**config.mk**
```make
export PLATFORM = asap7
export DESIGN_NAME = ddr3_wb_memtest
export DESIGN_NICKNAME = d
export VERILOG_FILES = /design/src/rtl/ddr3_wb_memtest.sv
export SDC_FILE = /design/constraint.sdc
export NUM_CORES = 1
export LEC_CHECK = 0
export ABC_AREA = 1
export ABC_CLOCK_PERIOD_IN_PS = 1525
export BUFFER_PORTS_ARGS = -buffer_cell BUFx2_ASAP7_75t_R
export CAP_MARGIN = 20
export CORE_UTILIZATION = 40
export CORNER = WC
export DETAILED_ROUTE_END_ITERATION = 7
export GPL_TIMING_DRIVEN = 0
export PLACE_DENSITY_LB_ADDON = 0.25
export SLEW_MARGIN = 25
export SYNTH_ARGS = -nofsm -noshare
export SYNTH_HDL_FRONTEND = slang
export SYNTH_SLANG_ARGS = --single-unit
```
**constraint.sdc**
```tcl
# times in ps, capacitances in fF
create_clock -name sys_clk_100mhz -period 1525 [get_ports sys_clk_100mhz]
set_input_delay 76.25 -clock sys_clk_100mhz [delete_from_list [all_inputs] [get_ports sys_clk_100mhz]]
set_output_delay 76.25 -clock sys_clk_100mhz [all_outputs]
set_load 3 [all_outputs]
```
**src/rtl/ddr3_wb_memtest.sv**
```systemverilog
// ddr3_wb_memtest: post-init DDR3 self-test master on the LiteDRAM user Wishbone port.
// Writes a deterministic pattern over NUM_WORDS words from BASE_ADDR, reads it back and
// compares, reporting pass/fail, error count and the first failing address.
// Build option: define MEMTEST_LFSR_EN to use a 32-bit Galois LFSR data pattern instead
// of the default address-derived pattern {idx[15:0], ~idx[15:0]}.

module ddr3_wb_memtest #(
    parameter logic [29:0] BASE_ADDR   = 30'h0,
    parameter int unsigned NUM_WORDS   = 1024,
    parameter int unsigned TIMEOUT_CYC = 1024
) (
    input  logic        sys_clk_100mhz,
    input  logic        rst_n,
    input  logic        init_done_i,
    input  logic        start_i,
    output logic        wb_cyc_o,
    output logic        wb_stb_o,
    output logic        wb_we_o,
    output logic [29:0] wb_adr_o,
    output logic [31:0] wb_dat_w_o,
    output logic [3:0]  wb_sel_o,
    input  logic [31:0] wb_dat_r_i,
    input  logic        wb_ack_i,
    input  logic        wb_err_i,
    output logic        busy_o,
    output logic        done_o,
    output logic        pass_o,
    output logic [15:0] err_count_o,
    output logic [29:0] first_err_addr_o
);

    localparam logic [29:0] LastIdx  = 30'(NUM_WORDS - 1);
    localparam logic [31:0] WdogLast = 32'(TIMEOUT_CYC - 1);

    typedef enum logic [2:0] {
        StIdle,
        StWrReq,
        StWrWait,
        StRdReq,
        StRdWait,
        StDone
    } state_e;

    state_e      state_q;
    logic [29:0] idx_q;
    logic [31:0] wdog_q;
    logic        cyc_q;
    logic        we_q;
    logic [29:0] adr_q;
    logic [31:0] dat_q;
    logic        busy_q;
    logic        done_q;
    logic        pass_q;
    logic [15:0] err_cnt_q;
    logic [29:0] first_q;

    logic [31:0] pattern;
    logic        in_wait;
    logic        is_wr_wait;
    logic        last_word;
    logic        timeout;
    logic        word_end;
    logic        err_hit;
    logic        aborting;
    logic [15:0] err_cnt_inc;

    // Per-word status decode for the current transfer
    always_comb begin
        is_wr_wait  = (state_q == StWrWait);
        in_wait     = is_wr_wait || (state_q == StRdWait);
        last_word   = (idx_q == LastIdx);
        timeout     = in_wait && !wb_ack_i && !wb_err_i && (wdog_q == WdogLast);
        word_end    = in_wait && (wb_ack_i || wb_err_i || timeout);
        // err wins over a simultaneous ack, so a word is counted at most once
        err_hit     = in_wait && (wb_err_i || timeout ||
                      ((state_q == StRdWait) && wb_ack_i && (wb_dat_r_i != pattern)));
        err_cnt_inc = (err_cnt_q == 16'hFFFF) ? err_cnt_q : err_cnt_q + 16'd1;
        aborting    = busy_q && !init_done_i;
    end

`ifdef MEMTEST_LFSR_EN
    localparam logic [31:0] LfsrSeed = 32'hACE1_2468;
    localparam logic [31:0] LfsrPoly = 32'h8020_0003;

    logic [31:0] lfsr_q;
    logic        lfsr_load;
    logic        lfsr_adv;

    // Reload at every run start and before the read phase so reads replay the write sequence
    always_comb begin
        lfsr_load = aborting || (state_q == StIdle) || ((state_q == StDone) && start_i) ||
                    (is_wr_wait && word_end && last_word);
        lfsr_adv  = word_end && !aborting;
    end

    // Galois LFSR stepped once per finished word
    always_ff @(posedge sys_clk_100mhz or negedge rst_n) begin
        if (!rst_n) begin
            lfsr_q <= LfsrSeed;
        end else if (lfsr_load) begin
            lfsr_q <= LfsrSeed;
        end else if (lfsr_adv) begin
            lfsr_q <= {1'b0, lfsr_q[31:1]} ^ (lfsr_q[0] ? LfsrPoly : 32'h0);
        end
    end

    assign pattern = lfsr_q;
`else
    assign pattern = {idx_q[15:0], ~idx_q[15:0]};
`endif

    // Test sequencer with registered bus and status outputs
    always_ff @(posedge sys_clk_100mhz or negedge rst_n) begin
        if (!rst_n) begin
            state_q   <= StIdle;
            idx_q     <= '0;
            wdog_q    <= '0;
            cyc_q     <= 1'b0;
            we_q      <= 1'b0;
            adr_q     <= '0;
            dat_q     <= '0;
            busy_q    <= 1'b0;
            done_q    <= 1'b0;
            pass_q    <= 1'b0;
            err_cnt_q <= '0;
            first_q   <= '0;
        end else if (aborting) begin
            // init lost: drop the bus immediately and wait for init to return
            state_q   <= StIdle;
            idx_q     <= '0;
            wdog_q    <= '0;
            cyc_q     <= 1'b0;
            busy_q    <= 1'b0;
            err_cnt_q <= '0;
            first_q   <= '0;
        end else begin
            unique case (state_q)
                StIdle: begin
                    if (init_done_i) begin
                        state_q   <= StWrReq;
                        busy_q    <= 1'b1;
                        idx_q     <= '0;
                        err_cnt_q <= '0;
                        first_q   <= '0;
                    end
                end
                StWrReq, StRdReq: begin
                    cyc_q   <= 1'b1;
                    we_q    <= (state_q == StWrReq);
                    adr_q   <= BASE_ADDR + idx_q;
                    dat_q   <= pattern;
                    wdog_q  <= '0;
                    state_q <= (state_q == StWrReq) ? StWrWait : StRdWait;
                end
                StWrWait, StRdWait: begin
                    if (word_end) begin
                        cyc_q <= 1'b0;
                        if (err_hit) begin
                            err_cnt_q <= err_cnt_inc;
                            if (err_cnt_q == 16'd0) begin
                                first_q <= adr_q;
                            end
                        end
                        if (!last_word) begin
                            idx_q   <= idx_q + 30'd1;
                            state_q <= is_wr_wait ? StWrReq : StRdReq;
                        end else if (is_wr_wait) begin
                            idx_q   <= '0;
                            state_q <= StRdReq;
                        end else begin
                            state_q <= StDone;
                            busy_q  <= 1'b0;
                            done_q  <= 1'b1;
                            pass_q  <= !err_hit && (err_cnt_q == 16'd0);
                        end
                    end else begin
                        wdog_q <= wdog_q + 32'd1;
                    end
                end
                StDone: begin
                    if (start_i) begin
                        state_q   <= StWrReq;
                        busy_q    <= 1'b1;
                        done_q    <= 1'b0;
                        pass_q    <= 1'b0;
                        err_cnt_q <= '0;
                        first_q   <= '0;
                        idx_q     <= '0;
                    end
                end
                default: state_q <= StIdle;
            endcase
        end
    end

    assign wb_cyc_o         = cyc_q;
    assign wb_stb_o         = cyc_q;
    assign wb_we_o          = we_q;
    assign wb_adr_o         = adr_q;
    assign wb_dat_w_o       = dat_q;
    assign wb_sel_o         = 4'b1111;
    assign busy_o           = busy_q;
    assign done_o           = done_q;
    assign pass_o           = pass_q;
    assign err_count_o      = err_cnt_q;
    assign first_err_addr_o = first_q;

endmodule

```
==> results of run 1 <==
[area by class of cell]
type	instances	share of cell area
multi-input combinational	811	0.447
sequential	162	0.324
timing repair buffer	157	0.0659
inverter	199	0.0462
tie	166	0.0383
buffer	75	0.0302
tap	146	0.0225
clock buffer	21	0.0205
clock inverter	11	0.00508
[layout by cell type (no fill, tap or decap), types with 9 or more instances in the layout]
master,Yosys,final
BUFx10,0,17
TIEHIx1,1,166
NAND3x1,13,13
AOI21x1,51,51
AND4x1,13,13
NAND2x1,189,189
NAND2x2,24,24
OAI21x1,142,142
OA21x2,9,9
XNOR2x2,14,14
INVx1,196,196
BUFx2,71,225
NOR3x1,15,15
XOR2x2,35,35
AND3x1,78,78
NOR2x1,80,80
DFFASRHQNx1,162,162
AND2x2,61,61
AO21x1,60,60
[worst max-delay path, delay by kind of cell, from the launching register on]
family	cells	cell delay [ps]
buf+inv	5	298
simple gates	4	204
flops	1	116
compound gates	1	44
[worst paths after layout]
path                         depth (start not counted)         from  slack (ps)              end
max in group asynchronous                            5        rst_n        1397  err_count_o[11]
min reg2reg                                          1  wb_adr_o[3]          84      wb_adr_o[3]
max                                                 10   state_q[2]         823       wdog_q[29]
min                                                  4        rst_n          20     wb_adr_o[12]
min in group sys_clk_100mhz                          6     wb_err_i          30           pass_o
max reg2reg                                         10   state_q[2]         823       wdog_q[29]
[flip-flops by register name (all words and copies together), names as in the netlist]
register          flops
first_err_addr_o     30
state_q               3
wb_dat_w_o           16
done_o                1
wb_adr_o             30
busy_o                1
idx_q                30
wb_cyc_o              1
wdog_q               32
pass_o                1
wb_we_o               1
err_count_o          16
[report_power, final]
part	leakage [nW]	total (mW)	internal, mW	switching, mW
clock network	94.5	0.0836	0.0440	0.0395
registers	318	0.106	0.0958	0.00950
logic	1610	0.260	0.0806	0.178
total	2020	0.449	0.220	0.227
[cells by family (layout without fill, tap and decap cells)]
logic type             after synthesis  after routing  share of synthesized area
flip-flops                         162            162                      0.382
other                                1            166                   0.000272
buffers and inverters              274            463                     0.0901
XOR/XNOR                            49             49                     0.0489
AND/OR/NAND/NOR                    492            492                      0.292
AO/OA/AOI/OAI                      270            270                      0.186
[metrics by stage]
stage               setup slack, ps  hold WS (ps)
floorplan                       941          48.0
global placement                828          84.6
detailed placement              822          85.4
CTS                             814          13.0
global route                    791          11.5
finish                          823          19.9
[layer usage]
metal	GRT usage	up-vias	routed length, um
M1	-	4429	-
M2	0.221	6404	1410
M3	0.185	637	1780
M4	0.0214	137	320
M5	0.0235	0	109
M6	0	0	0
M7	0	-	0
[what timing repair did]
action	CTS	global route
setup endpoints to repair	0	0
hold buffers	3	0
hold endpoints to repair	39	0
==> impl_metrics.yaml, run 1 <==
outcome:
  status: "finished, final reports clean"
die:
  die_area_sq_um: 486
  ios: 156
  rows: 73
  die_x_um: 22.0
  coreArea_sq_um: 394
  die_h_um: 22.0
  start_util: 0.408
clocking:
  cts_max_path_buffers: 2
  path_clk_slew_ps: 26
  cts_buffers: 17
  cts_setup_buffers: 0
  worstSkewPairLatency_ps: 133
  clock_sinks: 162
  cts-htree-levels: 4
  cts_root_buffer: "BUFx4"
  cts_tree: "done"
grt:
  grt_overflow: 0
  grt_pass1_vias: 10600
  grt_pass1_wl_um: 5670
  grt_start_max_net_pins: 50
  grt_usage: 0.0925
place:
  dp_hpwl_um: 2880
  numPlacedInstances: 1713
  numPortBuffers: 151
  gp_congestion: 0.572
  placed_area_sq_um: 184
detailed_routing:
  drc: 0
  wl_per_cell_um: 2.07
  dr.pass1.iters: 4
  drtIter0Drc: 255
  vias: 11600
  drt_wl_total_um: 3620
  via_per_inst: 6.64
  final_antenna_net_count: 0
finish:
  area_growth_pct: 17.9
  final_area_sq_um: 189
  diodes: 0
  seq_area_sq_um: 61.4
  nets: 1627
  fill_cells: 2122
  final_core_util: 0.481
  multi_input_area_sq_um: 84.7
  final_cells: 1748
  drive_above_1_share: 0.258
setup_path:
  worstPathRequired_ps: 1619
  end_kind: "flip-flop"
  cpPeakStageDelay_ps: 116
  cp_cell_sequence: "INVx2 -> NOR2x1 -> NOR2x1 -> INVx1 -> AO21x1 -> BUFx2 -> INVx1 -> BUFx2 -> NOR2x1 -> NOR3x1"
  slowest_stage: "DFFASRHQNx1"
  crit_arrival_ps: 796
  worstSetupStartpointType: "flip-flop"
  crit_type: "flip-flop to flip-flop"
  worst-path-max-fanout: 10
  cpMostUsedCell: "NOR2x1"
yosys:
  synth_flop_cell: "DFFASRHQNx1"
  netlist.area_leader.share: 0.382
  syn_area_sq_um: 161
  avgSynthCellArea_sq_um: 0.129
  yosysMostFrequentCell: "INVx1"
  synth_cell_types: 29
  synth_cells: 1248
  yosysTopAreaCell: "DFFASRHQNx1"
  ys_top_cells_by_count: "196 x INVx1, 189 x NAND2x1, 162 x DFFASRHQNx1"
  yosysSeqAreaShare: 0.382
  yosys-top-cells-area: "DFFASRHQNx1 38%, OAI21x1 10%, NAND2x1 10%"
  synthArstFlopShare: 1.00
  synth_seq_cells: 162
  yosysWarnings: 1
sta:
  hold_violations: 0
  fmax_mhz: 1420
  fin_crit_sh: 0.460
  period_needed_ps: 702
  finClkSkew_ps: 13.1
  fin_setup_tns_ps: 0
  rsz0062_at_grt: "false"
  worst_pin_slew_ps: 157
  maxSlewViolCount: 0
  setup_viol: 0
  relSlewSlack: 0.510
power_and_ir_drop:
  total_power_mw: 0.449
  p_leak_nw: 2020
  max-vdd-ir-drop_mv: 1.24
  power_density_nw_per_um2: 2370
flow_run:
  drv_cap: 0
worst_hold_path:
  hp-class: "primary input to async pin"
Note: power is estimated with default switching activity, not from simulation.
==> run 2: changes to the inputs <==
Settings changed: ABC_CLOCK_PERIOD_IN_PS 1525 to 580.
Clock period 1525 ps to 580 ps, I/O delays scaled along.
==> run 2 against run 1 <==
- global-route usage is 0.093 points higher
- maximum frequency increased by 24%
- wire length is 1.4% higher
- cell area grew 1.8%
- non-clock buffer count increased by 22
- combinational power grew to 2.8 times the previous value
- cell count grew 1.3%
- utilization up 0.89 points
- largest power group unchanged
- clock-buffer cell count up 5
- via count increased by 1.1%
- total power rose to 2.7 times the previous value
- critical path type unchanged
- register-to-register slack got worse by 810 ps
==> impl_metrics.yaml, run 2 (same netlist as run 1, synthesis figures left out) <==
finish:
  seq_area_sq_um: 61.4
  multi_input_area_sq_um: 85.6
  nets: 1649
  regMostFlops: "wdog_q"
  final_cell_mix: "224 x BUFx2, 191 x INVx1, 187 x NAND2x1"
  layout_commonest_cell: "BUFx2"
  diodes: 0
  drive_above_1_share: 0.278
  fill_cells: 2168
  largest_reg_flops: 32
  area_growth_pct: 20.1
setup_path:
  cpPeakStageDelay_ps: 118
  crit_start: "state_q[1]"
  worstSetupStartpointType: "flip-flop"
  endpoint: "idx_q[14]"
  reg2reg_to: "idx_q[14]"
  crit_arrival_ps: 661
  reg2reg_depth: 10
  r2r-start: "state_q[1]"
  worstPathRequired_ps: 674
  cp_cell_sequence: "INVx2 -> AND3x2 -> NOR2x2 -> NOR2x2 -> AOI21x1 -> BUFx3 -> INVx2 -> BUFx3 -> OAI21x1 -> OAI21x1"
  crit_type: "flip-flop to flip-flop"
  cpLargestDelayFamily: "buffers and inverters"
  worst-path-max-fanout: 10
  slowest_stage: "DFFASRHQNx1"
  end_kind: "flip-flop"
  worst-path-buf-inv: 4
  path_depth: 10
  rrSetupSlack_ps: 13
grt:
  grt_pass1_vias: 10800
  grt_start_max_net_pins: 53
  grt_overflow: 0
  grt_usage: 0.0935
  grt_pass1_wl_um: 5730
die:
  die_x_um: 22.0
  rows: 73
  coreArea_sq_um: 394
  ios: 156
  start_util: 0.408
  die_h_um: 22.0
  die_area_sq_um: 486
detailed_routing:
  final_antenna_net_count: 0
  wl_per_cell_um: 2.07
  drtIter0Drc: 254
  dr.pass1.iters: 4
  drc: 0
  drt_wl_total_um: 3670
  vias: 11700
  via_per_inst: 6.63
sta:
  whs_ps: 7.47
  finClkSkew_ps: 9.31
  maxSlewViolCount: 0
  period_needed_ps: 567
  fmax_mhz: 1760
  setup_viol: 0
  hold_violations: 0
  rsz0062_at_grt: "true"
  fin_setup_tns_ps: 0
  relSlewSlack: 0.353
  worst_pin_slew_ps: 207
  fin_crit_sh: 0.977
place:
  numPortBuffers: 151
  gp_congestion: 0.570
  dp_hpwl_um: 2890
clocking:
  cts_max_path_buffers: 2
  cts-htree-levels: 4
  worstSkewPairLatency_ps: 130
  path_clk_slew_ps: 24
  cts_root_buffer: "BUFx4"
  cts_buffers: 17
  clock_sinks: 162
  cts_tree: "done"
outcome:
  status: "finished, final reports clean"
power_and_ir_drop:
  power_density_nw_per_um2: 6340
  max-vdd-ir-drop_mv: 3.14
  p_leak_nw: 2090
worst_hold_path:
  hp-class: "primary input to async pin"
flow_run:
  drv_cap: 0
run 2: worst reg2reg max path, delay by kind of cell, from the launching register on:
| kind | cells | stage delay [ps] |
|---|---|---|
| buf+inv | 4 | 181 |
| simple gates | 3 | 148 |
| flops | 1 | 118 |
| compound gates | 3 | 86 |
run 2: what timing repair did:
action / in CTS / in global routing
setup buffers: 11 / 9
hold buffers: 5 / 0
hold endpoints to repair: 111 / 0
pin swaps: 1 / 4
resized for setup: 31 / 13
gates cloned: 0 / 0
endpoints found under the setup margin: 107 / 84
run 2: worst min path at each step:
stage	startpoint	end	slack [ps]	depth (start not counted)
floorplan	rst_n	busy_o	0.8	0
global placement	wb_adr_o[0]	wb_adr_o[0]	85	1
detailed placement	rst_n	idx_q[4]	38	1
CTS	start_i	done_o	5	7
global route	rst_n	idx_q[4]	7	4
finish	rst_n	idx_q[4]	7	4
run 2: area by class of cell:
cell class	count	area share
Clock buffer	26	0.0241
Timing Repair Buffer	179	0.0736
Clock inverter	6	0.00257
Inverter	199	0.0459
Tie cell	166	0.0376
Multi-Input combinational cell	811	0.444
Tap cell	146	0.0221
Sequential cell	162	0.318
Buffer	75	0.0320
run 2: routing by layer:
layer / wire (um) / GRT usage / vias up
M3: 1840 / 0.191 / 648
M6: 0 / 0 / 0
M7: 0 / 0 / -
M2: 1390 / 0.218 / 6488
M5: 102 / 0.0234 / 0
M1: - / - / 4469
M4: 339 / 0.0229 / 126
run 2: per-stage QoR:
stage                util  instance area [sq um]  total power [mW]  cells  setup WS (ps)
finish              0.490                    193              1.22   1770           13.3
global route        0.490                    193              1.27   1770          -3.67
CTS                 0.487                    192              1.22   1761           1.23
detailed placement  0.468                    184             0.966   1713           -113
global placement    0.465                    183             0.962   1710           -121
floorplan               -                    168             0.801   1413          -4.44
run 2: power by group:
group | internal [mW] | switching, mW | leakage (nW) | total [mW]
sequential | 0.252 | 0.0233 | 318 | 0.276
clock | 0.131 | 0.0995 | 101 | 0.231
combinational | 0.236 | 0.479 | 1670 | 0.717
total | 0.620 | 0.602 | 2090 | 1.22
==> run 3: changes to the inputs <==
Settings changed: ABC_CLOCK_PERIOD_IN_PS 580 to 460, CELL_PAD_IN_SITES_DETAIL_PLACEMENT set to 2, CELL_PAD_IN_SITES_GLOBAL_PLACEMENT set to 2, CORE_UTILIZATION 40 to 35.
Clock period 580 ps to 460 ps, I/O delays scaled along.
==> run 3 against run 2 <==
- total power is 65% higher
- the flow now finishes with violations (negative setup slack)
- first-iteration DRC count is 39% lower
- register-to-register slack worse by 96 ps
- non-clock buffer count is 141 higher
- cell area is 13% higher
- die area is 13% higher
- critical path depth is 2 higher
- utilization is 0.99 points lower
- largest cell class unchanged
==> impl_metrics.yaml, run 3 (same netlist as run 1, synthesis figures left out) <==
outcome:
  status: "finished with violations"
  violations: "negative setup slack"
detailed_routing:
  final_antenna_net_count: 0
  wl_m2_um: 1820
  drc: 0
  vias: 12800
  dr.pass1.iters: 3
  via_per_inst: 6.68
  drt_wl_total_um: 4840
  m4_wirelength_um: 276
  wl_per_cell_um: 2.52
  wl_m3_um: 2610
  drtIter0Drc: 156
die:
  die_h_um: 23.4
  start_util: 0.352
  ios: 156
  die_x_um: 23.4
  rows: 79
  coreArea_sq_um: 456
  die_area_sq_um: 549
sta:
  finClkSkew_ps: 11.7
  fmax_mhz: 1840
  worst_pin_slew_ps: 132
  fin_ws_ps: -82.9
  maxSlewViolCount: 0
  rsz0062_at_grt: "true"
  fin_crit_sh: 1.18
  period_needed_ps: 543
  setup_viol: 114
  relSlewSlack: 0.587
  hold_violations: 0
  fin_setup_tns_ps: -7350
finish:
  largest_reg_flops: 32
  final_core_util: 0.480
  regMostFlops: "wdog_q"
  area_growth_pct: 36.3
  nets: 1790
  final_cell_mix: "264 x BUFx2, 178 x INVx1, 166 x TIEHIx1"
  diodes: 0
  drive_above_1_share: 0.378
  layout_commonest_cell: "BUFx2"
setup_path:
  worst-path-max-fanout: 6
  cp_cell_sequence: "NAND2x2 -> BUFx3 -> NOR2x1 -> NAND2x1 -> AOI21x1 -> AOI21x1 -> BUFx2 -> BUFx3 -> BUFx12f -> NAND2x2 -> BUFx6f -> OAI21x1"
  worstSetupStartpointType: "flip-flop"
  r2r-start: "state_q[1]"
  worst-path-buf-inv: 5
  worstPathRequired_ps: 543
  rrSetupSlack_ps: -83
  crit_arrival_ps: 626
  slowest_stage: "DFFASRHQNx1"
  cpPeakStageDelay_ps: 123
  reg2reg_depth: 12
  crit_type: "flip-flop to flip-flop"
  cpLargestDelayFamily: "buffers and inverters"
  reg2reg_to: "idx_q[13]"
  end_kind: "flip-flop"
clocking:
  cts_buffers: 17
  cts_max_path_buffers: 2
  path_clk_slew_ps: 21
  worstSkewPairLatency_ps: 122
  clock_sinks: 162
  cts_tree: "done"
  cts_root_buffer: "BUFx8"
  cts-htree-levels: 4
place:
  dpl_worst_slack_ps: -216
  dp_hpwl_um: 3310
  numPortBuffers: 151
  gp_congestion: 0.550
grt:
  grt_start_max_net_pins: 49
  grt_pass1_vias: 12600
  grt_overflow: 0
  grt_pass1_wl_um: 7220
  grt_usage: 0.106
worst_hold_path:
  hp-class: "primary input to async pin"
power_and_ir_drop:
  p_leak_nw: 2730
  power_density_nw_per_um2: 9230
  max-vdd-ir-drop_mv: 4.66
flow_run:
  drv_cap: 0
run 3: cell types whose count changed in the layout (fill, tap and decap cells not counted), moves of 7 or more:
cell,change
BUFx10,-17
INVx2,+9
BUFx12f,+21
NOR2x2,+7
BUFx6f,+55
NAND2x1,-46
NOR2x1,-7
NAND2x2,+46
BUFx2,+40
BUFx16f,+16
BUFx3,+19
INVx1,-13
run 3: area by class of cell:
| cell class | instances | area, sq um |
|---|---|---|
| flip-flops and latches | 162 | 61.4 |
| well taps | 158 | 4.61 |
| plain buffers | 73 | 9.20 |
| clock buffers | 20 | 5.92 |
| fillers | 2970 | 237 |
| tie cells | 166 | 7.26 |
| clock inverters | 12 | 1.56 |
| inverters | 199 | 9.21 |
| repair buffers | 322 | 29.9 |
| multi-input cells | 811 | 89.8 |
run 3: metrics by stage:
stage                     std cells  hold slack (ps)  power [mW]  area [sq um]
after floorplan                1413            -5.25        1.07           171
after global placement         1722             84.9        1.28           186
after detailed placement       1725             40.9        1.29           188
after CTS                      1903             4.71        1.94           215
after global routing           1923             1.89        2.09           219
final                          1923             3.06        2.02           219
run 3: how the worst max path moves through the flow:
| stage | end | slack (ps) | startpoint | cells past startpoint |
|---|---|---|---|---|
| 2_1_floorplan | err_count_o[12] | -123 | err_count_o[0] | 11 |
| 5_1_grt | idx_q[23] | -98 | state_q[1] | 12 |
| 4_1_cts | first_err_addr_o[10] | -67 | state_q[1] | 14 |
| 3_3_place_gp | err_count_o[11] | -212 | state_q[1] | 10 |
| 3_5_place_dp | err_count_o[12] | -216 | state_q[1] | 10 |
| 6_report | idx_q[13] | -83 | state_q[1] | 12 |
run 3: routing by layer:
metal,up-vias,track usage,share of wire
M1,4749,-,-
M2,7437,0.226,0.37
M3,516,0.232,0.54
M4,144,0.0259,0.057
M5,0,0.0269,0.030
M6,0,0,0
M7,-,0,0
run 3: what timing repair did:
item | 4_1_cts | 5_1_grt
setup buffers | 130 | 19
hold buffers | 6 | 0
hold endpoints to repair | 81 | 0
cloned | 14 | 5
endpoints found under the setup margin | 145 | 129
pin swaps | 97 | 47
run 3: where the power goes:
part	switching (mW)	internal [mW]
logic	0.740	0.544
clock network	0.158	0.228
registers	0.0301	0.318
run 3: worst reg2reg max path, delay by kind of cell (launching register included):
kind	cells	stage delay (ps)
and+or+nand+nor	4	115
buffers and inverters	5	187
AOI/OAI and AO/OA	3	81
DFF	1	123
